$ cat src/rtl/dma_arb_pkg.sv
// rtl/dma_arb_pkg.sv - shared state, register-select and config-select codes for the DMA channel arbiter
// Purpose: common definitions imported by dma_channel_arbiter and its picker.
// Contents: arbiter FSM state enum, DMAC REGSEL codes, shadow-register CFG_SEL codes.
package dma_arb_pkg;

  typedef enum logic [2:0] {
    ST_IDLE  = 3'd0,
    ST_PROG0 = 3'd1,
    ST_PROG1 = 3'd2,
    ST_PROG2 = 3'd3,
    ST_XFER  = 3'd4,
    ST_DONE  = 3'd5
  } arb_state_e;

  // DMAC register select codes driven on REGSEL
  localparam logic [1:0] REGSEL_MODE  = 2'd0;
  localparam logic [1:0] REGSEL_COUNT = 2'd1;
  localparam logic [1:0] REGSEL_ADDR  = 2'd2;

  // Shadow register select codes accepted on CFG_SEL
  localparam logic [1:0] CFG_SEL_MODE   = 2'd0;
  localparam logic [1:0] CFG_SEL_COUNT  = 2'd1;
  localparam logic [1:0] CFG_SEL_ADDR   = 2'd2;
  localparam logic [1:0] CFG_SEL_ENABLE = 2'd3;

endpackage

$ cat src/rtl/rr_priority_picker.sv
// rtl/rr_priority_picker.sv - combinational rotating-priority picker
// Purpose: choose the first eligible channel strictly after the last-served one, wrapping modulo NCH.
// Ports:
//   eligible  in   NCH  per-channel eligible vector
//   last      in   CW   last-served channel index
//   found     out  1    at least one channel is eligible
//   index     out  CW   winning channel index (0 when nothing is eligible)
module rr_priority_picker #(
  parameter int NCH = 4,
  parameter int CW  = (NCH > 1) ? $clog2(NCH) : 1
) (
  input  logic [NCH-1:0] eligible,
  input  logic [CW-1:0]  last,
  output logic           found,
  output logic [CW-1:0]  index
);

  logic          hi_found;
  logic          lo_found;
  logic [CW-1:0] hi_idx;
  logic [CW-1:0] lo_idx;

  // Scan downwards so the lowest matching index is the one left standing.
  // hi_* tracks the lowest eligible index above last; lo_* the lowest overall,
  // which is the wrap-around winner when nothing above last is eligible.
  always_comb begin
    hi_found = 1'b0;
    lo_found = 1'b0;
    hi_idx   = '0;
    lo_idx   = '0;
    for (int i = NCH - 1; i >= 0; i--) begin
      if (eligible[i]) begin
        lo_found = 1'b1;
        lo_idx   = CW'(i);
        if (i > int'(last)) begin
          hi_found = 1'b1;
          hi_idx   = CW'(i);
        end
      end
    end
  end

  assign found = lo_found;
  assign index = hi_found ? hi_idx : lo_idx;

endmodule

$ cat src/rtl/dma_channel_arbiter.sv
// rtl/dma_channel_arbiter.sv - rotating-priority front end sharing one DMAC between NCH requesters
// Purpose: arbitrate peripheral requests, program the DMAC mode/count/address for the winner,
//          then pass DREQ/DACK/EOP between the DMAC and the owning channel.
// Ports:
//   CLK, RST                       clock, synchronous active-high reset
//   CH_DREQ / CH_DACK / CH_EOP     per-channel request in, acknowledge and end pulse out
//   CFG_WE/CFG_CH/CFG_SEL/CFG_DATA shadow register write port
//   REGW / REGSEL / Setup          DMAC register write port
//   DREQ / DACK / EOP              DMAC handshake
//   GRANT_VLD / GRANT_CH           current owner of the DMAC
module dma_channel_arbiter
  import dma_arb_pkg::*;
#(
  parameter int NCH = 4,
  parameter int CW  = 2
) (
  input  logic           CLK,
  input  logic           RST,
  input  logic [NCH-1:0] CH_DREQ,
  output logic [NCH-1:0] CH_DACK,
  output logic [NCH-1:0] CH_EOP,
  input  logic           CFG_WE,
  input  logic [CW-1:0]  CFG_CH,
  input  logic [1:0]     CFG_SEL,
  input  logic [15:0]    CFG_DATA,
  output logic           REGW,
  output logic [1:0]     REGSEL,
  output logic [15:0]    Setup,
  output logic           DREQ,
  input  logic           DACK,
  input  logic           EOP,
  output logic           GRANT_VLD,
  output logic [CW-1:0]  GRANT_CH
);

  arb_state_e state_q, state_d;

  logic [15:0]    mode_q  [NCH];
  logic [15:0]    count_q [NCH];
  logic [15:0]    addr_q  [NCH];
  logic [NCH-1:0] en_q;
  logic [CW-1:0]  last_q;

  logic           regw_q, regw_d;
  logic [1:0]     regsel_q, regsel_d;
  logic [15:0]    setup_q, setup_d;
  logic           dreq_q, dreq_d;
  logic [NCH-1:0] ch_dack_q, ch_dack_d;
  logic [NCH-1:0] ch_eop_q, ch_eop_d;
  logic           grant_vld_q, grant_vld_d;
  logic [CW-1:0]  grant_ch_q, grant_ch_d;

  logic           pick_found;
  logic [CW-1:0]  pick_idx;
  logic [CW-1:0]  sel_ch;
  logic           cfg_ok;

  rr_priority_picker #(
    .NCH (NCH),
    .CW  (CW)
  ) u_picker (
    .eligible (CH_DREQ & en_q),
    .last     (last_q),
    .found    (pick_found),
    .index    (pick_idx)
  );

  // In IDLE the owner is not latched yet, so the picker result stands in for it.
  assign sel_ch = (state_q == ST_IDLE) ? pick_idx : grant_ch_q;

  // The owning channel's shadows are frozen while it holds the DMAC.
  assign cfg_ok = CFG_WE && !(grant_vld_q && (CFG_CH == grant_ch_q));

  always_comb begin
    state_d = state_q;
    case (state_q)
      ST_IDLE:  if (pick_found) state_d = (count_q[pick_idx] == 16'd0) ? ST_DONE : ST_PROG0;
      ST_PROG0: state_d = ST_PROG1;
      ST_PROG1: state_d = ST_PROG2;
      ST_PROG2: state_d = ST_XFER;
      ST_XFER:  if (EOP) state_d = ST_DONE;
      ST_DONE:  state_d = ST_IDLE;
      default:  state_d = ST_IDLE;
    endcase
  end

  // Outputs are registered, so they are decoded from the state being entered.
  always_comb begin
    regw_d      = 1'b0;
    regsel_d    = 2'd0;
    setup_d     = 16'd0;
    dreq_d      = 1'b0;
    ch_dack_d   = '0;
    ch_eop_d    = '0;
    grant_vld_d = 1'b0;
    grant_ch_d  = grant_ch_q;
    case (state_d)
      ST_PROG0: begin
        regw_d      = 1'b1;
        regsel_d    = REGSEL_MODE;
        setup_d     = mode_q[sel_ch];
        grant_vld_d = 1'b1;
        grant_ch_d  = sel_ch;
      end
      ST_PROG1: begin
        regw_d      = 1'b1;
        regsel_d    = REGSEL_COUNT;
        setup_d     = count_q[sel_ch];
        grant_vld_d = 1'b1;
      end
      ST_PROG2: begin
        regw_d      = 1'b1;
        regsel_d    = REGSEL_ADDR;
        setup_d     = addr_q[sel_ch];
        grant_vld_d = 1'b1;
      end
      ST_XFER: begin
        // Live request passes through so peripheral pauses reach the DMAC.
        dreq_d            = CH_DREQ[sel_ch];
        ch_dack_d[sel_ch] = DACK;
        grant_vld_d       = 1'b1;
      end
      ST_DONE: begin
        ch_eop_d[sel_ch] = 1'b1;
        grant_ch_d       = sel_ch;
      end
      default: ;
    endcase
  end

  always_ff @(posedge CLK) begin
    if (RST) begin
      state_q     <= ST_IDLE;
      last_q      <= CW'(NCH - 1);
      en_q        <= '0;
      regw_q      <= 1'b0;
      regsel_q    <= 2'd0;
      setup_q     <= 16'd0;
      dreq_q      <= 1'b0;
      ch_dack_q   <= '0;
      ch_eop_q    <= '0;
      grant_vld_q <= 1'b0;
      grant_ch_q  <= '0;
      for (int i = 0; i < NCH; i++) begin
        mode_q[i]  <= 16'd0;
        count_q[i] <= 16'd0;
        addr_q[i]  <= 16'd0;
      end
    end else begin
      state_q     <= state_d;
      regw_q      <= regw_d;
      regsel_q    <= regsel_d;
      setup_q     <= setup_d;
      dreq_q      <= dreq_d;
      ch_dack_q   <= ch_dack_d;
      ch_eop_q    <= ch_eop_d;
      grant_vld_q <= grant_vld_d;
      grant_ch_q  <= grant_ch_d;
      if (state_d == ST_DONE) last_q <= sel_ch;
      if (cfg_ok) begin
        case (CFG_SEL)
          CFG_SEL_MODE:   mode_q[CFG_CH]  <= CFG_DATA;
          CFG_SEL_COUNT:  count_q[CFG_CH] <= CFG_DATA;
          CFG_SEL_ADDR:   addr_q[CFG_CH]  <= CFG_DATA;
          CFG_SEL_ENABLE: en_q[CFG_CH]    <= CFG_DATA[0];
          default: ;
        endcase
      end
    end
  end

  assign REGW      = regw_q;
  assign REGSEL    = regsel_q;
  assign Setup     = setup_q;
  assign DREQ      = dreq_q;
  assign CH_DACK   = ch_dack_q;
  assign CH_EOP    = ch_eop_q;
  assign GRANT_VLD = grant_vld_q;
  assign GRANT_CH  = grant_ch_q;

endmodule

$ cat config.mk
export PLATFORM = asap7
export DESIGN_NAME = dma_channel_arbiter
export DESIGN_NICKNAME = d
export VERILOG_FILES = /design/src/rtl/dma_arb_pkg.sv /design/src/rtl/rr_priority_picker.sv /design/src/rtl/dma_channel_arbiter.sv
export SDC_FILE = /design/constraint.sdc
export NUM_CORES = 1
export LEC_CHECK = 0
export BUFFER_PORTS_ARGS = -buffer_cell BUFx2_ASAP7_75t_R
export CAP_MARGIN = 20
export CORE_UTILIZATION = 55
export CORNER = BC
export DETAILED_ROUTE_END_ITERATION = 12
export MAX_ROUTING_LAYER = M5
export PLACE_DENSITY = 0.79
export SLEW_MARGIN = 20
export SYNTH_ARGS = -nofsm -noshare
export SYNTH_HDL_FRONTEND = slang
export SYNTH_HIERARCHICAL = 1
export SYNTH_MINIMUM_KEEP_SIZE = 0
export SYNTH_SLANG_ARGS = --single-unit
export TNS_END_PERCENT = 50
$ cat constraint.sdc
# times in ps, capacitances in fF
create_clock -name CLK -period 327 [get_ports CLK]
set_clock_uncertainty 5 [all_clocks]
set_input_delay 0 -clock CLK [delete_from_list [all_inputs] [get_ports CLK]]
set_output_delay 0 -clock CLK [all_outputs]
set_load 2 [all_outputs]
==> metrics.txt, run 1 <==
flops & latches, synth 232; CTS tree built; status finished, violations left; yosys warns 33; post-route ant nets 0; syn_nets ~1300; crit-path max cell delay roughly 38 ps; Synth Instances about 1200; Hold Crit Class input port to flop; initial core utilization a little under three fifths; Seq/Total Area, Yosys 39.5%; Hold Path Depth 6; Core Area between 300 and 400 sq um; ys flop type DFFHQNx1; design area around 190 sq um; vias in the first global route 10800; DRC errors left 0; ranking of synthesized cells by area DFFHQNx1 40%, NAND2x1 8.9%, OA21x2 6.1%, OAI21x1 5.4%, AO21x1 4.6%; wire per inst between 2 and 3 microns; drt total wl ~4000 microns; final count of negative-setup-slack endpoints 15; WS Path Type flop to flop; Max Slew Vio Count 0; final cycle utilization of the critical path 108%; die height around 20 microns; DP Wirelength roughly 2500 microns; Mean Syn Cell Area roughly 0.14 sq um; gr usage total roughly 16%; Layout area overhead 9.96%; MaxCap Viol Count 0; share of cells above drive strength 1 34.9%; Sink Count between 200 and 250; total die area 386 sq um; nets approximately 1400; Vias/cell roughly 8.1; Worst Path Required just under 400 ps; H-tree depth 1; most numerous cell in the Yosys netlist DFFHQNx1; measured slew at the worst slew-check pin 297 ps; CTS root buffer BUFx4; failing checks negative setup slack; M2 WL ~1400 microns; Initial DRT Pass Iterations 4; CP cell instances INVx1 -> AND2x2 -> INVx2 -> AO22x1 -> AO32x1 -> AO21x2 -> AND4x2 -> AO21x2 -> BUFx24 -> NAND2x1 -> AO33x2 -> AO211x2 -> AND3x2; Crit path top cell by count AO21x2; Routed M3 length 1900 microns; critical path data arrival time between 400 and 500 ps; clock buffer depth 3; antenna cells 0; synthesized cell area 171 sq um; largest net degree at the start of global routing 84; Util after Layout between 60% and 70%; fin worst setup slack -25.7 ps; worst vdd ir between 3 and 4 mV; CP max-delay cell DFFHQNx1; Critical Path Source Type flop; top layer in use M5; Die Width ~20 microns; crit-path leading delay family compound AO/OA/AOI/OAI gates; setup TNS -245 ps; final hold viol count 0; CP max FO a little under 70; GRT overflow 0; leak pwr approximately 120 nW; top-area cell type share of the netlist area just under 40%; buffers and inverters on the worst path 3; M4 WL slightly below 500 microns; fmax 2840 MHz; number of port buffers 59; Final min period between 300 and 400 ps; Post-DP Area 172 sq um; final non-filler cell total 1520; routed via count ~12000; Row Count 65; routability cong. around 0.68; Iter 0 DRT Violations between 300 and 400; clock-pin slew on the worst setup and hold paths ~13 ps; CP Depth 13; placed cells ~1300; clock latency on the worst-skew pair between 70 and 80 ps; R2R depth 13; Async SR Flop Fraction 0%; Worst Setup End Kind flop; first-pass GRT wire length approximately 5900 microns; Synth area leader DFFHQNx1; io pins 60; top cells by count, synth 232 x DFFHQNx1, 174 x NAND2x1, 115 x INVx1; PwrDens 12100 nW/um^2; Slew headroom 7.28%; Yosys cell types 37; CTS buffer count 27
==> state kept, by name (all words and copies together) (netlist names), 2 cells and up <==
signal and cells:
addr_q 64, count_q 64, mode_q 64, Setup 16
CH_DACK 4, CH_EOP 4, en_q 4, state_q 3
GRANT_CH 2, REGSEL 2, last_q 2
==> report_power, final <==
| part | total [mW] | internal (mW) | switching [mW] |
|---|---|---|---|
| registers | 1.13 | 1.11 | 0.0238 |
| clock network | 0.845 | 0.462 | 0.383 |
| logic | 0.294 | 0.117 | 0.176 |
| total | 2.27 | 1.69 | 0.584 |
==> cells by family (layout without fill, tap and decap cells) <==
family | after synthesis | after routing | synth area share (%)
AOI/OAI and AO/OA | 423 | 423 | 30.5
and+or+nand+nor | 352 | 352 | 20.7
buffers and inverters | 237 | 380 | 9.09
DFF | 232 | 232 | 39.5
xor gates and xnor gates | 3 | 3 | 0.281
==> layout make-up <==
cell class	instances	area, sq um
multi-input cells	778	88.2
well taps	130	3.79
repair buffers	219	17.3
inverters	117	5.15
flip-flops and latches	232	67.7
fillers	1465	121
clock buffers	43	6.18
clock inverters	1	0.102
==> final timing paths <==
kind	start	end	slack, ps
worst max register to register	en_q[2]	Setup[13]	-26
worst min register to register	last_q[1]	last_q[1]	42
worst max-delay path	en_q[2]	Setup[13]	-26
worst min-delay path	CFG_SEL[0]	addr_q[3][11]	4
==> per-stage QoR <==
stage | hold slack, ps | power (mW) | worst slack, ps
final | 3.99 | 2.27 | -25.7
after global routing | 2.35 | 2.31 | -19.8
after CTS | 0.247 | 2.26 | 9.41
after detailed placement | 25.2 | 1.42 | 7.50
after global placement | 25.1 | 1.42 | 11.1
after floorplan | -2.40 | 1.39 | 13.6
==> layout by cell type, fill, tap and decap left out, types with 17 or more instances in the layout <==
cell / Yosys / layout
OA21x2: 102 / 102
AO33x2: 32 / 32
AO32x1: 20 / 20
AO21x1: 90 / 89
DFFHQNx1: 232 / 232
AND3x1: 50 / 50
AOI211x1: 32 / 32
NOR3x1: 49 / 49
AO22x1: 18 / 18
INVx1: 115 / 115
NAND2x1: 174 / 172
BUFx8: 0 / 24
OAI21x1: 80 / 80
AND4x1: 26 / 25
BUFx2: 91 / 194
BUFx3: 12 / 22
AND2x2: 17 / 17
==> metal layers <==
layer / global-route usage, % / up-vias
M7: - / -
M6: - / 0
M5: 1.67 / 0
M4: 2.66 / 88
M3: 24.3 / 924
M2: 29.1 / 6633
M1: - / 4612
==> worst reg2reg max path: stages, from the launching register on <==
cell	delay, ps
DFFHQNx1	38
INVx1	8
AND2x2	18
INVx2	6
AO22x1	19
AO32x1	22
AO21x2	22
AND4x2	20
AO21x2	26
BUFx24	24
NAND2x1	66
AO33x2	28
AO211x2	20
AND3x2	20
==> repair_timing <==
item | 4_1_cts | 5_1_grt
endpoints found under the hold margin | 209 | 2
endpoints found under the setup margin | 0 | 17
resized for setup | 0 | 3
hold buffers | 128 | 1
setup buffers | 0 | 1
Power figures use the tool's default switching activity.
==> run 2, diff against run 1 <==
--- a/config.mk
+++ b/config.mk
@@ -12,10 +12,11 @@
 export DETAILED_ROUTE_END_ITERATION = 12
 export MAX_ROUTING_LAYER = M5
 export PLACE_DENSITY = 0.79
+export RECOVER_POWER = 100
 export SLEW_MARGIN = 20
 export SYNTH_ARGS = -nofsm -noshare
 export SYNTH_HDL_FRONTEND = slang
 export SYNTH_HIERARCHICAL = 1
 export SYNTH_MINIMUM_KEEP_SIZE = 0
 export SYNTH_SLANG_ARGS = --single-unit
-export TNS_END_PERCENT = 50
+export TNS_END_PERCENT = 30
==> metrics.txt, run 2 (synthesis results as in run 1) <==
Setup crit end Setup[13] (unchanged); final hold viol count 2 (was 0); failing checks negative hold slack, negative setup slack (was negative setup slack); routability cong. 0.682 (unchanged); Worst Setup End Kind flop (unchanged); number of port buffers 59 (unchanged); fmax 2780 MHz (was 2840 MHz); Vias/cell 8.05 (was 8.06); antenna cells 0 (unchanged); worst reg2reg endpoint Setup[13] (unchanged); nets 1404 (unchanged); clock buffer depth 3 (unchanged); M4 WL 475 microns (was 493 microns); largest net degree at the start of global routing 84 (unchanged); worst slack, placed 7.50 ps (unchanged); crit-path max cell delay 38 ps (about the same); CTS buffer count 27 (unchanged); Routed M3 length 1900 microns (about the same); wire per inst 2.55 microns (was 2.56 microns); most frequent cells in the layout 232 x DFFHQNx1, 204 x BUFx2, 172 x NAND2x1, 115 x INVx1, 102 x OA21x2 (was 232 x DFFHQNx1, 194 x BUFx2, 172 x NAND2x1, 115 x INVx1, 102 x OA21x2); worst vdd ir 3.59 mV (about the same); total die area 386 sq um (unchanged); Util after Layout 60.8% (was 60.9%); Critical Path Source Type flop (unchanged); Worst Path Required 386 ps (about the same); io pins 60 (unchanged); leak pwr 122 nW (was 123 nW); CP Depth 13 (unchanged); clock power share 37.2% (about the same); gr usage total 15.5% (unchanged); initial core utilization 55.4% (unchanged); Slew headroom 21.4% (was 7.28%); Post-DP Area 172 sq um (unchanged); DRC errors left 0 (unchanged); reg-to-reg setup timing slack -33 ps (was -26 ps); drt total wl 3880 microns (was 3890 microns); NetSw 583 uW (was 584 uW); hold slack -0.390 ps (was 3.99 ps); fin worst setup slack -33.3 ps (was -25.7 ps); design area 188 sq um (about the same); Comb pwr share 12.9% (about the same); PwrDens 12100 nW/um^2 (about the same); Sink Count 232 (unchanged); Hold Crit Class input port to flop (unchanged); CP cell instances INVx1 -> AND2x2 -> INVx2 -> AO22x1 -> AO32x1 -> AO21x2 -> AND4x2 -> AO21x2 -> BUFx24 -> NAND2x1 -> AO33x2 -> AO211x2 -> AND3x2 (unchanged); Crit path top cell by count AO21x2 (unchanged); Final min period 360 ps (was 353 ps); final count of negative-setup-slack endpoints 17 (was 15); R2R depth 13 (unchanged); sequential share of power 49.9% (about the same); clock-pin slew on the worst setup and hold paths 13 ps (about the same); WS Path Type flop to flop (unchanged); switching share of power 25.7% (about the same); Max Slew Vio Count 0 (unchanged); Row Count 65 (unchanged); routed via count 12200 (was 12300); buffers and inverters on the worst path 3 (unchanged); M2 WL 1430 microns (was 1420 microns); Iter 0 DRT Violations 372 (was 365); H-tree depth 1 (unchanged); vias in the first global route 10800 (unchanged); clock latency on the worst-skew pair 74 ps (about the same); CTS root buffer BUFx4 (unchanged); MaxCap Viol Count 0 (unchanged); status finished, violations left (unchanged); biggest regs addr_q: 64 flops, count_q: 64 flops, mode_q: 64 flops (unchanged); crit path from en_q[2] (unchanged); CTS tree built (unchanged); GRT overflow 0 (unchanged); Layout area overhead 9.74% (was 9.96%); crit-path leading delay family compound AO/OA/AOI/OAI gates (unchanged); final cycle utilization of the critical path 110% (was 108%); DP Wirelength 2520 microns (unchanged); P_int 1.69 mW (about the same); critical path data arrival time 419 ps (was 412 ps); post-route ant nets 0 (unchanged); Die Width 19.6 microns (unchanged); share of cells above drive strength 1 34.9% (unchanged); Initial DRT Pass Iterations 4 (unchanged); commonest non-fill, non-tap cell in the layout DFFHQNx1 (unchanged); CP max-delay cell DFFHQNx1 (unchanged); worst reg2reg startpoint en_q[2] (unchanged); measured slew at the worst slew-check pin 252 ps (was 297 ps); first-pass GRT wire length 5900 microns (unchanged); die height 19.6 microns (unchanged); CP max FO 69 (unchanged); Core Area 309 sq um (unchanged)
-- run 2: cell types whose count changed in the layout (fill, tap and decap cells not counted) --
cell and change:
AND2x4 -3, BUFx6f -1, BUFx2 +10, BUFx3 -9, AND2x2 +3
-- run 2: power groups by stage --
stage | clock network [mW] | logic, mW | registers (mW)
3_5_place_dp | 0 | 0.256 | 1.17
4_1_cts | 0.844 | 0.286 | 1.13
6_report | 0.844 | 0.294 | 1.13
5_1_grt | 0.879 | 0.302 | 1.13
2_1_floorplan | 0 | 0.229 | 1.16
3_3_place_gp | 0 | 0.255 | 1.17
-- run 2: what timing repair did --
action,4_1_cts,5_1_grt
hold endpoints to repair,209,2
resized for setup,0,3
endpoints found under the setup margin,0,17
hold buffers,128,1
setup buffers,0,1
-- run 2: metrics by stage --
step | cells | power [mW] | setup TNS (ps)
2_1_floorplan | 1247 | 1.39 | 0
3_3_place_gp | 1346 | 1.42 | 0
3_5_place_dp | 1346 | 1.42 | 0
4_1_cts | 1518 | 2.26 | 0
5_1_grt | 1520 | 2.31 | -167
6_report | 1520 | 2.27 | -356
-- run 2: worst min-delay path, stage by stage --
cell	delay, ps
BUFx2	10
BUFx2	16
NOR2x1	9
AND3x1	24
AND3x1	17
AO21x1	12
-- run 2: worst min-delay path by stage --
stage                startpoint       endpoint  slack, ps  cells past startpoint
floorplan           CFG_DATA[0]  count_q[3][0]         -2                      1
global placement           DACK     CH_DACK[2]         25                      3
detailed placement         DACK     CH_DACK[2]         25                      3
CTS                 CFG_DATA[1]   mode_q[0][1]        0.2                      6
global route         CFG_SEL[0]  addr_q[3][10]         -2                      6
finish               CFG_SEL[0]  addr_q[3][11]       -0.4                      6
-- run 2: metal layers --
layer | GRT usage, % | vias to the layer above | part of all wire, %
M7 | - | - | 0
M6 | - | 0 | 0
M5 | 1.67 | 0 | 2.0
M4 | 2.66 | 76 | 12
M3 | 24.3 | 873 | 49
M2 | 29.1 | 6680 | 37
M1 | - | 4612 | -
-- run 2: cell type report --
type / instances / area, sq um
clock buffers: 43 / 6.18
multi-input cells: 778 / 88.0
clock inverters: 1 / 0.102
repair buffers: 219 / 17.1
inverters: 117 / 5.15
flip-flops and latches: 232 / 67.7
fillers: 1470 / 121
well taps: 130 / 3.79
==> run 3, diff against run 2 <==
--- a/config.mk
+++ b/config.mk
@@ -13,7 +13,7 @@
 export MAX_ROUTING_LAYER = M5
 export PLACE_DENSITY = 0.79
 export RECOVER_POWER = 100
-export SLEW_MARGIN = 20
+export REMOVE_ABC_BUFFERS = 1
 export SYNTH_ARGS = -nofsm -noshare
 export SYNTH_HDL_FRONTEND = slang
 export SYNTH_HIERARCHICAL = 1
==> metrics.txt, run 3 (synthesis results as in run 1) <==
status finished clean (was finished, violations left); measured slew at the worst slew-check pin 271 ps (was 252 ps); io pins 60 (unchanged); final count of negative-setup-slack endpoints 0 (was 17); DRC errors left 0 (unchanged); fmax 3130 MHz (was 2780 MHz); PwrDens 12300 nW/um^2 (was 12100 nW/um^2); Post-DP Area 173 sq um (was 172 sq um); clock-pin slew on the worst setup and hold paths 13 ps (about the same); leak pwr 122 nW (about the same); critical path data arrival time 380 ps (was 419 ps); most frequent cells in the layout 232 x DFFHQNx1, 208 x BUFx2, 174 x NAND2x1, 115 x INVx1, 102 x OA21x2 (was 232 x DFFHQNx1, 204 x BUFx2, 172 x NAND2x1, 115 x INVx1, 102 x OA21x2); Comb pwr share 12.5% (was 12.9%); worst reg2reg endpoint Setup[0] (was Setup[13]); H-tree depth 1 (unchanged); nets 1409 (was 1404); Worst Hold End DREQ (was addr_q[3][11]); Vias/cell 7.99 (was 8.05); clock buffer depth 3 (unchanged); routability cong. 0.699 (was 0.682); Final min period 320 ps (was 360 ps); Max Slew Vio Count 0 (unchanged); final cycle utilization of the critical path 97.8% (was 110%); die height 19.6 microns (unchanged); largest net degree at the start of global routing 64 (was 84); initial core utilization 55.4% (unchanged); Core Area 309 sq um (unchanged); Row Count 65 (unchanged); CTS root buffer BUFx4 (unchanged); Sink Count 232 (unchanged); switching share of power 25.6% (was 25.7%); Hold Crit Class input port to flop (unchanged); RSZ-0062 raised after global routing no; hold slack 5.19 ps (was -0.390 ps); DP Wirelength 2420 microns (was 2520 microns); design area 189 sq um (was 188 sq um); fill count 1511 (was 1470); Critical Path Source Type flop (unchanged); worst vdd ir 3.69 mV (was 3.59 mV); MaxCap Viol Count 0 (unchanged); worst reg2reg startpoint en_q[2] (unchanged); post-route ant nets 0 (unchanged); Die Width 19.6 microns (unchanged); wire per inst 2.52 microns (was 2.55 microns); final hold viol count 0 (was 2); CP max FO 20 (was 69); Util after Layout 61.1% (was 60.8%); reg-to-reg setup timing slack 7 ps (was -33 ps); number of port buffers 59 (unchanged); NetSw 594 uW (was 583 uW); gr usage total 15.5% (about the same); vias in the first global route 11100 (was 10800); R2R depth 13 (unchanged); sequential share of power 48.8% (was 49.9%); Hold Path Depth 7 (was 6); Worst Setup End Kind flop (unchanged); Iter 0 DRT Violations 329 (was 372); antenna cells 0 (unchanged); Worst Path Required 387 ps (was 386 ps); CTS tree built (unchanged); clock power share 38.7% (was 37.2%); GRT overflow 0 (unchanged); drt total wl 3850 microns (was 3880 microns); CTS buffer count 27 (unchanged); Layout area overhead 10.2% (was 9.74%); biggest regs addr_q: 64 flops, count_q: 64 flops, mode_q: 64 flops (unchanged); P_int 1.73 mW (was 1.69 mW); share of cells above drive strength 1 35.1% (was 34.9%); Slew headroom 15.2% (was 21.4%); total die area 386 sq um (unchanged); clock latency on the worst-skew pair 74 ps (about the same); Initial DRT Pass Iterations 5 (was 4); commonest non-fill, non-tap cell in the layout DFFHQNx1 (unchanged); WS Path Type flop to flop (unchanged); first-pass GRT wire length 5920 microns (was 5900 microns); hold_sp CH_DREQ[0] (was CFG_SEL[0]); routed via count 12200 (about the same)
run 3: cell count changes in the layout (fill, tap and decap cells not counted), sizes merged:
cell,delta
BUF,+7
INV,+2
run 3: area by class of cell:
type,count,area (sq um),share of cell area [%]
clock buffers,45,6.65,3.52
repair buffers,224,17.3,9.18
flip-flops and latches,232,67.7,35.9
well taps,130,3.79,2.01
clock inverters,3,0.219,0.116
inverters,117,5.15,2.73
multi-input cells,778,87.9,46.6
run 3: metrics by stage:
stage	TNS, ps	total power [mW]	setup slack, ps	cells
after detailed placement	0	1.42	11.2	1350
final	0	2.32	7.16	1529
after CTS	0	2.32	12.3	1527
after global routing	0	2.37	3.03	1529
after floorplan	-7273	1.38	-301	1127
after global placement	0	1.42	15.5	1350
run 3: worst max-delay path, cell delays in order, from the launching register on:
cell      delay, ps
DFFHQNx1         42
INVx1             9
AND2x2           18
INVx2             6
AO22x1           19
AO32x1           21
AO21x2           23
AND4x1           21
AO21x2           29
BUFx4f           28
AOI211x1         17
AO31x2           21
AO211x2          20
AND3x2           20
run 3: timing repair:
item	CTS	global route
hold buffers	129	2
setup buffers	0	0
endpoints found under the setup margin	0	1
resized for setup	0	1
hold endpoints to repair	212	3
run 3: worst max path at each step:
stage               startpoint  endpoint  slack [ps]  depth (start not counted)
CTS                    en_q[2]  Setup[8]          12                         13
detailed placement     en_q[2]  Setup[8]          11                         13
floorplan              en_q[2]  Setup[0]        -301                         12
global route           en_q[2]  Setup[8]           3                         13
finish                 en_q[2]  Setup[0]           7                         13
global placement       en_q[2]  Setup[8]          15                         13
run 3: routing by layer:
metal,global-route usage (%),up-vias,wire (microns)
M6,-,0,0
M2,28.3,6686,1440
M1,-,4626,-
M4,2.81,80,452
M7,-,-,0
M5,2.07,0,97
M3,24.5,826,1870
run 3: power by group through the flow:
stage          Combinational [mW]  Sequential [mW]  Clock [mW]
2_1_floorplan               0.213             1.16           0
3_3_place_gp                0.255             1.17           0
3_5_place_dp                0.257             1.17           0
4_1_cts                     0.288             1.13       0.895
5_1_grt                     0.302             1.13       0.935
6_report                    0.292             1.13       0.899
